`config.mk`:
```
export PLATFORM = asap7
export DESIGN_NAME = branch_pht_flat
export DESIGN_NICKNAME = d
export VERILOG_FILES = /design/src/rtl/branch_pht_if.sv /design/src/rtl/branch_pht.sv /design/src/flat_wrapper.sv
export SDC_FILE = /design/constraint.sdc
export NUM_CORES = 1
export LEC_CHECK = 0
export ABC_CLOCK_PERIOD_IN_PS = 1390
export BUFFER_PORTS_ARGS = -buffer_cell BUFx2_ASAP7_75t_R
export CORE_MARGIN = 1.5
export CORE_UTILIZATION = 66
export CORNER = WC
export DETAILED_ROUTE_END_ITERATION = 16
export HOLD_SLACK_MARGIN = 8.0
export PLACE_DENSITY = 0.87
export RECOVER_POWER = 50
export SLEW_MARGIN = 30
export SYNTH_ARGS = -nofsm -noshare
export SYNTH_HDL_FRONTEND = slang
export SYNTH_SLANG_ARGS = --single-unit
```
`constraint.sdc`:
```
# times in ps, capacitances in fF
create_clock -name clk -period 1390 [get_ports clk]
set_clock_uncertainty 15 [all_clocks]
set_input_delay 69.5 -clock clk [delete_from_list [all_inputs] [get_ports clk]]
set_output_delay 69.5 -clock clk [all_outputs]
set_load 0.5 [all_outputs]
```
`src/rtl/branch_pht_if.sv`:
```
// Lookup / prediction / update bundle for the pattern history table.
// Master sits on the fetch/execute side, slave is the table itself.
interface branch_pht_if #(
   parameter int PC_W  = 32,
   parameter int CNT_W = 2,
   parameter int GHR_W = 6
);
   logic             lk_valid;
   logic [PC_W-1:0]  lk_pc;
   logic             pred_valid;
   logic             pred_taken;
   logic [CNT_W-1:0] pred_cnt;
   logic [GHR_W-1:0] pred_ghr;
   logic             upd_valid;
   logic [PC_W-1:0]  upd_pc;
   logic             upd_taken;
   logic [GHR_W-1:0] upd_ghr;

   modport master (
      output lk_valid, lk_pc,
      output upd_valid, upd_pc, upd_taken, upd_ghr,
      input  pred_valid, pred_taken, pred_cnt, pred_ghr
   );

   modport slave (
      input  lk_valid, lk_pc,
      input  upd_valid, upd_pc, upd_taken, upd_ghr,
      output pred_valid, pred_taken, pred_cnt, pred_ghr
   );
endinterface

```
`src/rtl/branch_pht.sv`:
```
// PC-indexed table of saturating counters, 1-cycle lookup, write-first bypass.
// Define BRANCH_PHT_GSHARE_EN to hash indices with a global history register.
module branch_pht #(
   parameter int PC_W    = 32,
   parameter int IDX_W   = 6,
   parameter int CNT_W   = 2,
   parameter int RST_CNT = 0,
   parameter int GHR_W   = 6
) (
   input  logic         clk,
   input  logic         rst_n,
   branch_pht_if.slave  bus
);
   localparam int DEPTH = 1 << IDX_W;
   localparam logic [CNT_W-1:0] CMAX = '1;
   localparam logic [CNT_W-1:0] CRST = CNT_W'(RST_CNT);

   logic [CNT_W-1:0] ctr [DEPTH];
   logic [IDX_W-1:0] li;
   logic [IDX_W-1:0] ui;
   logic [CNT_W-1:0] upd_cur;
   logic [CNT_W-1:0] upd_nxt;
   logic [CNT_W-1:0] lk_cnt;
   logic             unused_bits;

`ifdef BRANCH_PHT_GSHARE_EN
   logic [GHR_W-1:0] ghr;
   logic [GHR_W:0]   ghr_shift;

   assign li = bus.lk_pc[IDX_W+1:2] ^ IDX_W'(ghr);
   assign ui = bus.upd_pc[IDX_W+1:2] ^ IDX_W'(bus.upd_ghr);
   assign ghr_shift = {ghr, bus.upd_taken};

   // History is committed at resolve time only, never speculatively.
   always_ff @(posedge clk or negedge rst_n) begin
      if (!rst_n) begin
         ghr <= '0;
      end else if (bus.upd_valid) begin
         ghr <= ghr_shift[GHR_W-1:0];
      end
   end

   always_ff @(posedge clk or negedge rst_n) begin
      if (!rst_n) begin
         bus.pred_ghr <= '0;
      end else if (bus.lk_valid) begin
         bus.pred_ghr <= ghr;
      end
   end

   assign unused_bits = ^{bus.lk_pc, bus.upd_pc, ghr_shift[GHR_W]};
`else
   assign li = bus.lk_pc[IDX_W+1:2];
   assign ui = bus.upd_pc[IDX_W+1:2];
   assign bus.pred_ghr = '0;
   assign unused_bits = ^{bus.lk_pc, bus.upd_pc, bus.upd_ghr};
`endif

   assign upd_cur = ctr[ui];

   always_comb begin
      upd_nxt = upd_cur;
      if (bus.upd_taken) begin
         if (upd_cur != CMAX) upd_nxt = upd_cur + 1'b1;
      end else begin
         if (upd_cur != '0) upd_nxt = upd_cur - 1'b1;
      end
   end

   // Same-index update wins so the prediction sees the post-update count.
   always_comb begin
      lk_cnt = ctr[li];
      if (bus.upd_valid && (ui == li)) lk_cnt = upd_nxt;
   end

   always_ff @(posedge clk or negedge rst_n) begin
      if (!rst_n) begin
         for (int i = 0; i < DEPTH; i++) ctr[i] <= CRST;
      end else if (bus.upd_valid) begin
         ctr[ui] <= upd_nxt;
      end
   end

   always_ff @(posedge clk or negedge rst_n) begin
      if (!rst_n) begin
         bus.pred_valid <= 1'b0;
         bus.pred_taken <= 1'b0;
         bus.pred_cnt   <= '0;
      end else begin
         bus.pred_valid <= bus.lk_valid;
         if (bus.lk_valid) begin
            bus.pred_cnt   <= lk_cnt;
            bus.pred_taken <= lk_cnt[CNT_W-1];
         end
      end
   end
endmodule
```
`src/flat_wrapper.sv`:
```
// flat-port wrapper written by rule: the top's interface ports become plain ports
module branch_pht_flat 
#(
   parameter int PC_W    = 32,
   parameter int IDX_W   = 6,
   parameter int CNT_W   = 2,
   parameter int RST_CNT = 0,
   parameter int GHR_W   = 6
)
  (clk, rst_n, bus_lk_valid, bus_lk_pc, bus_upd_valid, bus_upd_pc, bus_upd_taken, bus_upd_ghr, bus_pred_valid, bus_pred_taken, bus_pred_cnt, bus_pred_ghr);
  branch_pht_if #(.PC_W(PC_W), .CNT_W(CNT_W), .GHR_W(GHR_W)) bus_i ();
  input  logic clk;
  input  logic rst_n;
  input wire logic [$bits(bus_i.lk_valid)-1:0] bus_lk_valid;
  input wire logic [$bits(bus_i.lk_pc)-1:0] bus_lk_pc;
  input wire logic [$bits(bus_i.upd_valid)-1:0] bus_upd_valid;
  input wire logic [$bits(bus_i.upd_pc)-1:0] bus_upd_pc;
  input wire logic [$bits(bus_i.upd_taken)-1:0] bus_upd_taken;
  input wire logic [$bits(bus_i.upd_ghr)-1:0] bus_upd_ghr;
  output wire logic [$bits(bus_i.pred_valid)-1:0] bus_pred_valid;
  output wire logic [$bits(bus_i.pred_taken)-1:0] bus_pred_taken;
  output wire logic [$bits(bus_i.pred_cnt)-1:0] bus_pred_cnt;
  output wire logic [$bits(bus_i.pred_ghr)-1:0] bus_pred_ghr;
  assign bus_i.lk_valid = bus_lk_valid;
  assign bus_i.lk_pc = bus_lk_pc;
  assign bus_i.upd_valid = bus_upd_valid;
  assign bus_i.upd_pc = bus_upd_pc;
  assign bus_i.upd_taken = bus_upd_taken;
  assign bus_i.upd_ghr = bus_upd_ghr;
  assign bus_pred_valid = bus_i.pred_valid;
  assign bus_pred_taken = bus_i.pred_taken;
  assign bus_pred_cnt = bus_i.pred_cnt;
  assign bus_pred_ghr = bus_i.pred_ghr;
  branch_pht #(.PC_W(PC_W), .IDX_W(IDX_W), .CNT_W(CNT_W), .RST_CNT(RST_CNT), .GHR_W(GHR_W)) u_core (.clk(clk), .rst_n(rst_n), .bus(bus_i));
endmodule
```
* Word level (Yosys, flattened, before mapping)
Cells that the tools add are included. W data, S select, Z words.
Word-level totals: word-level logic and storage cells 92, latch bits 0, ROM bits 0, bits in writable memories 0, memories kept 0, output and inout bits 10, bits in registers 132, input bits 75
Cells by class: equality and inequality tests 2, mux-type cells 13, add/sub/neg operators 2, divide/modulo/power cells 0, magnitude comparators 3, reduce and logical (&&, ||, !) cells 3, $mul 0, bitwise logic cells 2, shifts and indexed selects 0
Operators by type and width (number):
- $bwmux W128 | 1
- $bmux W2 S6 | 2
- $mux W2 | 9
- $ge A7 B7 Y1 const B | 2
- $not A6 Y7 | 2
- $demux W2 S6 | 1
- $lt A7 B1 Y1 const B | 1
- $eq A6 B6 Y1 | 1
- $add A2 B1 Y2 const B | 1
- $logic_and A1 B1 Y1 | 2
- $ne A2 B2 Y1 const B | 1
- $reduce_bool A2 Y1 | 1
- $sub A2 B1 Y2 const B | 1

* Depth between registers and ports, before layout
Gate-level depths: netlist (run 1).
depth in word-level cells 8, gate-level depth with buffers 12

* Least setup slack after synthesis (run 1)
OpenSTA, ideal clock, no wires.
path kind input to register, from input bus_upd_pc[4], to register u_core.bus.pred_cnt[1] (netlist name), data required time 1364.1 ps, arrival 581.8 ps, cell stages on the path 11, setup slack 782.2 ps, setup time 10.9 ps, cell sequence BUFx6f > AND2x4 > OA211x2 > AO221x1 > OA21x2 > OR4x1 > OR5x1 > MAJx2 > BUFx6f > OA211x2 > BUFx3
On the way: cells in the longest elaborated chain, start to end 8
RTL lines:
- start: declaration | RTL line flat_wrapper.sv:17 | input wire logic [$bits(bus_i.upd_pc)-1:0] bus_upd_pc;
- $not A6 Y7 (implied by the code) | RTL line branch_pht.sv:59 | assign upd_cur = ctr[ui];
- $bmux W2 S6 | RTL line branch_pht.sv:59
- $mux W2 (implied by the code) (2 in series) | RTL line branch_pht.sv:59
- $sub A2 B1 Y2, or another cell as far along | RTL line branch_pht.sv:66 | if (upd_cur != '0) upd_nxt = upd_cur - 1'b1;
- $mux W2 (on tied branches) | RTL line branch_pht.sv:66, branch_pht.sv:64
- $mux W2 | RTL line branch_pht.sv:63 | if (bus.upd_taken) begin
- $mux W2 * | RTL line branch_pht.sv:73 | if (bus.upd_valid && (ui == li)) lk_cnt = upd_nxt;
Mark *: on every way between the ends. The rest lies on a longest branch, timed or not. The select of a mux whose other input is x is not followed. A chain may end at the register's enable or synchronous reset.

* Worst setup path after layout (run 1)
from input bus_upd_pc[2], to register u_core.ctr[12] (netlist name)
On the way: cells in the longest elaborated chain, start to end 8
RTL lines:
- $not A6 Y7 (implied by the code) * | RTL line branch_pht.sv:59, branch_pht.sv:80
- $bmux W2 S6 | RTL line branch_pht.sv:59
- $mux W2 (implied by the code) (2 in series) | RTL line branch_pht.sv:59
- $sub A2 B1 Y2, or another cell as far along | RTL line branch_pht.sv:66
- $mux W2 (on tied branches) | RTL line branch_pht.sv:66, branch_pht.sv:64
- $mux W2 | RTL line branch_pht.sv:63
- $bwmux W128 * | RTL line branch_pht.sv:80 | ctr[ui] <= upd_nxt;
- end signal: indexed assignment | RTL line branch_pht.sv:80
- end: declaration | RTL line branch_pht.sv:18 | logic [CNT_W-1:0] ctr [DEPTH];
Marked as above.

==> results by group, run 1 <==
Run status
  – Status: finished, violations left
  – Failing checks: slew limit

Timing
  – Relative slew slack: -31.3%
  – Final hold vios: 0
  – TNS Setup: 0 ps
  – Part of the cycle the worst path needs: 64.3%
  – RSZ-0062 raised after global routing: false
  – Worst slew pin tran: 420 ps
  – Count of final max-slew check failures: 61
  – Setup violators final: 0
  – Fin worst setup slack: 497 ps
  – Post-layout min period: 893 ps
  – Fmax: 1120 MHz

GRT
  – M3 usage: 26.5%
  – First-pass GRT wire length: 4570 um
  – GRT Util Overall: 12.0%
  – Global route overflow: 0
  – Most Crowded Layer GR: M3
  – M2 usage: 26.0%
  – M4 usage: 2.64%
  – Largest net degree at the start of global routing: 72
  – Vias in the first global route: 8969

Synth
  – #FFs+latches synth: 131
  – Main synth FF type: DFFASRHQNx1
  – Top cell type by total area after synthesis: DFFASRHQNx1
  – Synth top cells by count: NAND2x1 (208), OA21x2 (172), DFFASRHQNx1 (131)
  – Mean post-synth cell area: 0.127 um2
  – Post-synthesis cell count: 1043
  – Synth top area share: 37.6%
  – Post-synthesis sequential area ratio: 37.6%
  – Warnings from Yosys: 1
  – Most common cell in the synthesized netlist: NAND2x1
  – Synth unique cells: 35
  – Mapped cell area: 132 um2
  – Ranking of synthesized cells by area: DFFASRHQNx1 (38%), NAND2x1 (14%), OA21x2 (13%)
  – Ys async rst share: 100%

Finish
  – Antenna diode count: 0
  – Share of cells above drive strength 1: 33.0%
  – Final net count: 1246
  – Fill count: 997
  – Final Cell Area: 145 um2
  – P&R area growth vs syn: 9.73%

Min path
  – Hold path start: bus_upd_taken
  – Worst hold path class: in2reg

Floorplanning
  – Num ports: 85
  – Starting Density: 68.1%
  – Core area: 194 um2
  – Die Ht: 17.2 um
  – Total die area: 294 um2
  – Row count: 51
  – Die Wd: 17.2 um

Critical path
  – CP startpoint kind: primary input
  – Required time of the critical path: 1479 ps
  – WP buf/inv: 5
  – Endpoint type of the worst setup path: flip-flop
  – Top delay family on crit path: buffers and inverters
  – Crit Path Category: in2reg
  – Slowest cell on crit path: BUFx2
  – Arrival @ worst endpoint: 982 ps
  – Slowest stage delay, CP: 121 ps
  – Worst-path cell chain: BUFx5, BUFx16f, BUFx16f, BUFx3, NOR2x1, AO21x1, AO222x2, OA21x2, OR4x1, OR5x1, MAJx2, BUFx2, OA21x2
  – CP Max Fanout: 34
  – CP Launch Point: bus_upd_pc[2]
  – Worst R2R Start: u_core.ctr[35]$_DFFE_PN0P_

CTS
  – CTS root buf: BUFx4
  – CTS clk-pin slew, worst paths: 23 ps
  – Worst skew pair latency: 126 ps
  – CTS Sinks: 131
  – CTS tree: built
  – CTS buffer count: 17
  – Clk buf depth: 2
  – Max H-tree Level: 4

Routing
  – Post-route DRC: 0
  – Post-route ant nets: 0
  – First-pass iteration count of the detailed router: 4
  – Final wirelength: 3010 um
  – Wire per inst: 2.34 um
  – Routed vias/inst: 8.00
  – Via count: 10300
  – DRT iter0 DRCs: 273

Place
  – Setup WS pre-CTS: 409 ps
  – DP Area: 139 um2
  – GPL Wtd Cong: 0.596
  – PortBufs: 20
  – Final HPWL DP: 1990 um

Run
  – MaxCap Viol Count: 0

Power
  – Total power: 299 uW
  – PD cells: 2060 mW/mm2
  – LEAKAGE: 1.41 uW
  – Max IR drop VDD: 0.741 mV
[final timing paths]
check | to | slack (ps) | cells after the start
worst max-delay path | u_core.ctr[12]$_DFFE_PN0P_ | 497 | 13
worst min-delay path | u_core.bus.pred_cnt[0]$_DFFE_PN0P_ | 22 | 4
worst max register to register | u_core.ctr[12]$_DFFE_PN0P_ | 607 | 9
worst min register to register | u_core.ctr[49]$_DFFE_PN0P_ | 92 | 2
max in group asynchronous | u_core.ctr[26]$_DFFE_PN0P_ | 1138 | 5
min in group asynchronous | u_core.ctr[85]$_DFFE_PN0P_ | 32 | 5
[sequential cells by signal, summed over array words and instances, names as in the netlist]
signal                 flops
u_core.ctr               128
u_core.bus.pred_valid      1
u_core.bus.pred_cnt        2
[worst reg2reg max path: cells and delay by family (launching register included)]
family / cells / stage delay [ps]
buf+inv: 1 / 121
simple gates: 3 / 190
flops: 1 / 105
fa+ha+maj: 1 / 116
compound gates: 4 / 223
[repair_timing]
item,CTS,global route
hold buffers,7,1
setup buffers,0,0
hold endpoints to repair,63,9
[final cells by class]
type	count	area (um2)	share of cell area, %
Multi-Input combinational cell	726	70.9	48.9
Tap cell	102	2.97	2.05
Clock buffer	25	4.52	3.12
Clock inverter	6	0.525	0.362
Inverter	93	4.08	2.81
Timing Repair Buffer	65	6.42	4.42
Sequential cell	131	49.7	34.2
Tie cell	137	5.99	4.13
[routing by layer]
layer	part of all wire, %	routed length, um
M7	0	0
M6	0.13	4
M5	2.4	72
M4	15	440
M3	53	1600
M2	30	889
[metrics by stage]
step / hold slack, ps / std cells / utilization [%]
after detailed placement: 74.7 / 1242 / 71.5
after floorplan: 26.3 / 1178 / -
final: 21.8 / 1285 / 74.7
after CTS: 15.8 / 1280 / 74.4
after global routing: 18.3 / 1285 / 74.7
after global placement: 74.2 / 1221 / 70.1
[cells by family (layout without fill, tap and decap cells)]
group | after synthesis | count (layout) | share of synthesized area (%)
flip-flops | 131 | 131 | 37.6
buffers and inverters | 184 | 189 | 8.75
AND/OR/NAND/NOR | 315 | 315 | 21.1
adder cells (fa/ha/maj) | 2 | 2 | 0.199
other | 2 | 137 | 0.0662
AO/OA/AOI/OAI | 403 | 403 | 31.6
XOR/XNOR | 6 | 6 | 0.728
[cell usage in the layout, fill, tap and decap left out, types with 4 or more instances in the layout]
master | Yosys | routed
AO221x1 | 8 | 8
BUFx10 | 0 | 18
BUFx4f | 2 | 9
DFFASRHQNx1 | 131 | 131
BUFx3 | 12 | 13
XNOR2x2 | 6 | 6
AND3x1 | 15 | 15
NAND2x1 | 208 | 208
OR3x1 | 18 | 18
NOR2x1 | 36 | 36
OR2x2 | 8 | 8
AO222x2 | 4 | 4
TIELOx1 | 1 | 6
INVx1 | 92 | 92
BUFx2 | 69 | 39
BUFx16f | 0 | 4
AND2x2 | 21 | 21
OA21x2 | 172 | 172
AO21x1 | 125 | 125
OA211x2 | 74 | 74
TIEHIx1 | 1 | 131
AO32x1 | 4 | 4
OAI22x1 | 7 | 7
[power by group]
group	internal, uW	leakage (uW)	switching [uW]	total, uW
combinational	51.2	0.974	44.0	96.2
sequential	99.8	0.332	14.4	115
clock	53.3	0.0992	35.1	88.5
No activity file was read; power rests on OpenSTA's default activity.
==> run 2, diff against run 1 <==
- ABC_AREA: not set -> 1
- ABC_CLOCK_PERIOD_IN_PS: 1390 -> 935
- CORE_UTILIZATION: 66 -> 62
- PLACE_DENSITY: 0.87 -> 0.83
- clock period: 1390 -> 935 ps (I/O delays scaled with it)
==> run 2 against run 1 <==
The run still ends with slew limit unresolved. Area after synthesis increased by 11%. Via count increased by 3.8%. Largest cell class unchanged. Largest power group unchanged. Sequential share of layout area decreased by 3.0 points. Clock-buffer cell count increased by 1. Sequential power increased by 48%. Hold slack got worse by 2.2 ps. Cell count increased by 9.4%. Synthesized cell count increased by 10%.
==> results by group, run 2 <==
Run status
  – Status: finished, violations left
  – Failing checks: slew limit

Place
  – PortBufs: 20 (unchanged)
  – Final HPWL DP: 2220 um (+12%)
  – GPL Wtd Cong: 0.614 (+3.1%)
  – Setup WS pre-CTS: 160 ps (-248 ps)

Finish
  – Biggest regs: u_core.ctr: 128 flops, u_core.bus.pred_cnt: 2 flops, u_core.bus.pred_valid: 1 flops
  – Antenna diode count: 0 (unchanged)
  – Reg with most FFs: u_core.ctr
  – Final net count: 1356 (+8.8%)
  – Most frequent cells in the layout: NOR2x1 (183), OAI21x1 (149), AOI21x1 (133)
  – Share of cells above drive strength 1: 16.5% (-16 points)
  – Commonest non-fill, non-tap cell in the layout: NOR2x1
  – Fill count: 1252 (+26%)
  – P&R area growth vs syn: 8.52%
  – Area used by multi-input combinational logic: 84.8 um2 (+20%)
  – Register area: 49.7 um2 (unchanged)
  – Max FFs per register: 128 (unchanged)

Timing
  – Part of the cycle the worst path needs: 71.8%
  – Final hold vios: 0 (unchanged)
  – Setup violators final: 0 (unchanged)
  – Fmax: 1490 MHz
  – Count of final max-slew check failures: 59 (-3.3%)
  – Fin Hold WS: 19.6 ps (-2.18 ps)
  – Post-layout min period: 671 ps
  – RSZ-0062 raised after global routing: false
  – TNS Setup: 0 ps (unchanged)
  – Relative slew slack: -23.3% (+8.0 points)
  – Fin worst setup slack: 264 ps (-233 ps)
  – Worst slew pin tran: 395 ps (-25.6 ps)

Floorplanning
  – Die Wd: 18.4 um (+7.0%)
  – Die Ht: 18.4 um (+7.0%)
  – Core area: 232 um2 (+19%)
  – Starting Density: 63.1% (-5.0 points)
  – Total die area: 337 um2 (+15%)
  – Num ports: 85 (unchanged)
  – Row count: 56 (+9.8%)

Synth
  – Main synth FF type: DFFASRHQNx1
  – Synth top cells by count: NOR2x1 (183), OAI21x1 (149), AOI21x1 (133)
  – Post-synthesis cell count: 1151 (+10%)
  – Synth unique cells: 28 (-20%)
  – Mean post-synth cell area: 0.127 um2 (+0.29%)
  – Top cell type by total area after synthesis: DFFASRHQNx1
  – Most common cell in the synthesized netlist: NOR2x1
  – Mapped cell area: 146 um2 (+11%)
  – Ranking of synthesized cells by area: DFFASRHQNx1 (34%), OAI21x1 (12%), NOR2x1 (11%)
  – Synth top area share: 33.9% (-3.6 points)
  – #FFs+latches synth: 131 (unchanged)
  – Warnings from Yosys: 1 (unchanged)
  – Post-synthesis sequential area ratio: 33.9% (-3.6 points)
  – Ys async rst share: 100% (unchanged)

Routing
  – Final wirelength: 3370 um (+12%)
  – Wire per inst: 2.40 um (+2.4%)
  – Routed vias/inst: 7.59 (-5.2%)
  – Post-route ant nets: 0 (unchanged)
  – Post-route DRC: 0 (unchanged)
  – DRT iter0 DRCs: 198 (-27%)
  – First-pass iteration count of the detailed router: 4 (unchanged)
  – Via count: 10700 (+3.8%)

GRT
  – First-pass GRT wire length: 5160 um (+13%)
  – Global route overflow: 0 (unchanged)
  – GRT Util Overall: 12.0% (+0.034 points)
  – Vias in the first global route: 9574 (+6.7%)
  – Largest net degree at the start of global routing: 74 (+2.8%)

CTS
  – Clk buf depth: 2 (unchanged)
  – CTS root buf: BUFx4
  – CTS tree: built
  – CTS Sinks: 131 (unchanged)
  – Worst skew pair latency: 128 ps (+2 ps)
  – CTS buffer count: 17 (unchanged)
  – Max H-tree Level: 4 (unchanged)
  – CTS clk-pin slew, worst paths: 23 ps (about the same)

Power
  – LEAKAGE: 1.40 uW (-0.61%)
  – Pint: 285 uW (+39%)
  – Sw Pwr: 167 uW (+78%)
  – PD cells: 2850 mW/mm2 (+38%)
  – Seq pwr share: 37.5% (-0.8 points)
  – Sw frac: 36.8% (+5.5 points)
  – Clock share of power: 30.0% (+0.4 points)
  – Max IR drop VDD: 1.20 mV (+62%)
  – Combinational Power Share: 32.5% (+0.4 points)

Critical path
  – Slowest stage delay, CP: 139 ps (+19 ps)
  – Worst-path cell chain: BUFx4, BUFx5, NOR2x1, NOR3x1, NOR2x1, AOI21x1, NOR2x1, NAND2x1, NOR2x2, NOR2x1, BUFx2, NOR3x1, OAI21x1
  – Slowest cell on crit path: BUFx5
  – CP Max Fanout: 62 (+82%)
  – CP startpoint kind: primary input
  – Most frequent CP cell: NOR2x1
  – WP buf/inv: 3 (-2)
  – Required time of the critical path: 1003 ps (-476 ps)
  – Arrival @ worst endpoint: 739 ps (-243 ps)
  – Top delay family on crit path: buffers and inverters
  – Endpoint type of the worst setup path: flip-flop
  – Crit Path Category: in2reg

Run
  – MaxCap Viol Count: 0 (unchanged)

Min path
  – Worst hold path class: in2reg
-- run 2: cell count changes after synthesis, sizes merged, moves of 50 or more --
cell	previous run	this run
AO21	125	75
OAI21	1	149
OA21	172	19
AOI21	3	133
NAND2	209	82
NOR2	37	186
AND2	22	89
OA211	74	0
-- run 2: cell type report --
class	count	share of cell area [%]
multi-input cells	824	53.4
flip-flops and latches	131	31.3
inverters	113	3.24
clock inverters	6	0.312
clock buffers	26	2.96
repair buffers	57	2.96
tie cells	137	3.77
well taps	112	2.06
-- run 2: repair_timing --
action | 4_1_cts | 5_1_grt
setup buffers | 0 | 0
hold buffers | 14 | 0
hold endpoints to repair | 61 | 0
-- run 2: final timing paths --
check	endpoint	startpoint	slack (ps)	cells past startpoint
worst max register to register	u_core.bus.pred_cnt[0]$_DFFE_PN0P_	u_core.ctr[59]$_DFFE_PN0P_	326	12
max in group asynchronous	u_core.ctr[2]$_DFFE_PN0P_	rst_n	542	7
worst min register to register	u_core.ctr[118]$_DFFE_PN0P_	u_core.ctr[118]$_DFFE_PN0P_	75	1
worst max-delay path	u_core.bus.pred_cnt[0]$_DFFE_PN0P_	bus_upd_pc[2]	264	13
worst min-delay path	u_core.ctr[122]$_DFFE_PN0P_	bus_upd_taken	20	5
min in group asynchronous	u_core.ctr[21]$_DFFE_PN0P_	rst_n	25	5
-- run 2: power groups by stage --
stage	registers [uW]	logic [uW]	clock network (uW)
final	170	147	136
after global routing	172	154	140
after CTS	169	145	136
after detailed placement	172	144	0
after global placement	171	141	0
after floorplan	168	129	0
-- run 2: cell families after synthesis --
| logic type | after synthesis | share of synthesized area (%) |
|---|---|---|
| compound gates | 391 | 29.8 |
| xor+xnor | 4 | 0.439 |
| buf+inv | 194 | 8.02 |
| simple gates | 429 | 27.7 |
| other cells | 2 | 0.0598 |
| flops | 131 | 33.9 |
-- run 2: layer usage --
metal,routed length (um),track usage (%),part of all wire (%)
M7,0,0,0
M6,0,0,0
M5,64,2.03,1.9
M4,444,2.90,13
M3,1820,26.6,54
M2,1040,26.6,31
-- run 2: metrics by stage --
stage / total power (uW) / utilization [%] / instances / area [um2]
after global routing: 466 / 68.5 / 1406 / 159
final: 453 / 68.5 / 1406 / 159
after floorplan: 297 / - / 1286 / 152
after detailed placement: 315 / 65.6 / 1356 / 152
after global placement: 312 / 65.6 / 1356 / 152
after CTS: 450 / 68.3 / 1402 / 158
-- run 2: worst reg2reg max path, stage by stage, from the launching register on --
cell         delay (ps)
DFFASRHQNx1          96
INVx1                34
NOR2x1               26
NOR3x1               29
NOR2x1               25
AOI21x1              30
NOR2x1               29
NAND2x1              31
NOR2x2               31
NOR2x1               37
BUFx2               111
NOR3x1               58
OAI21x1              24
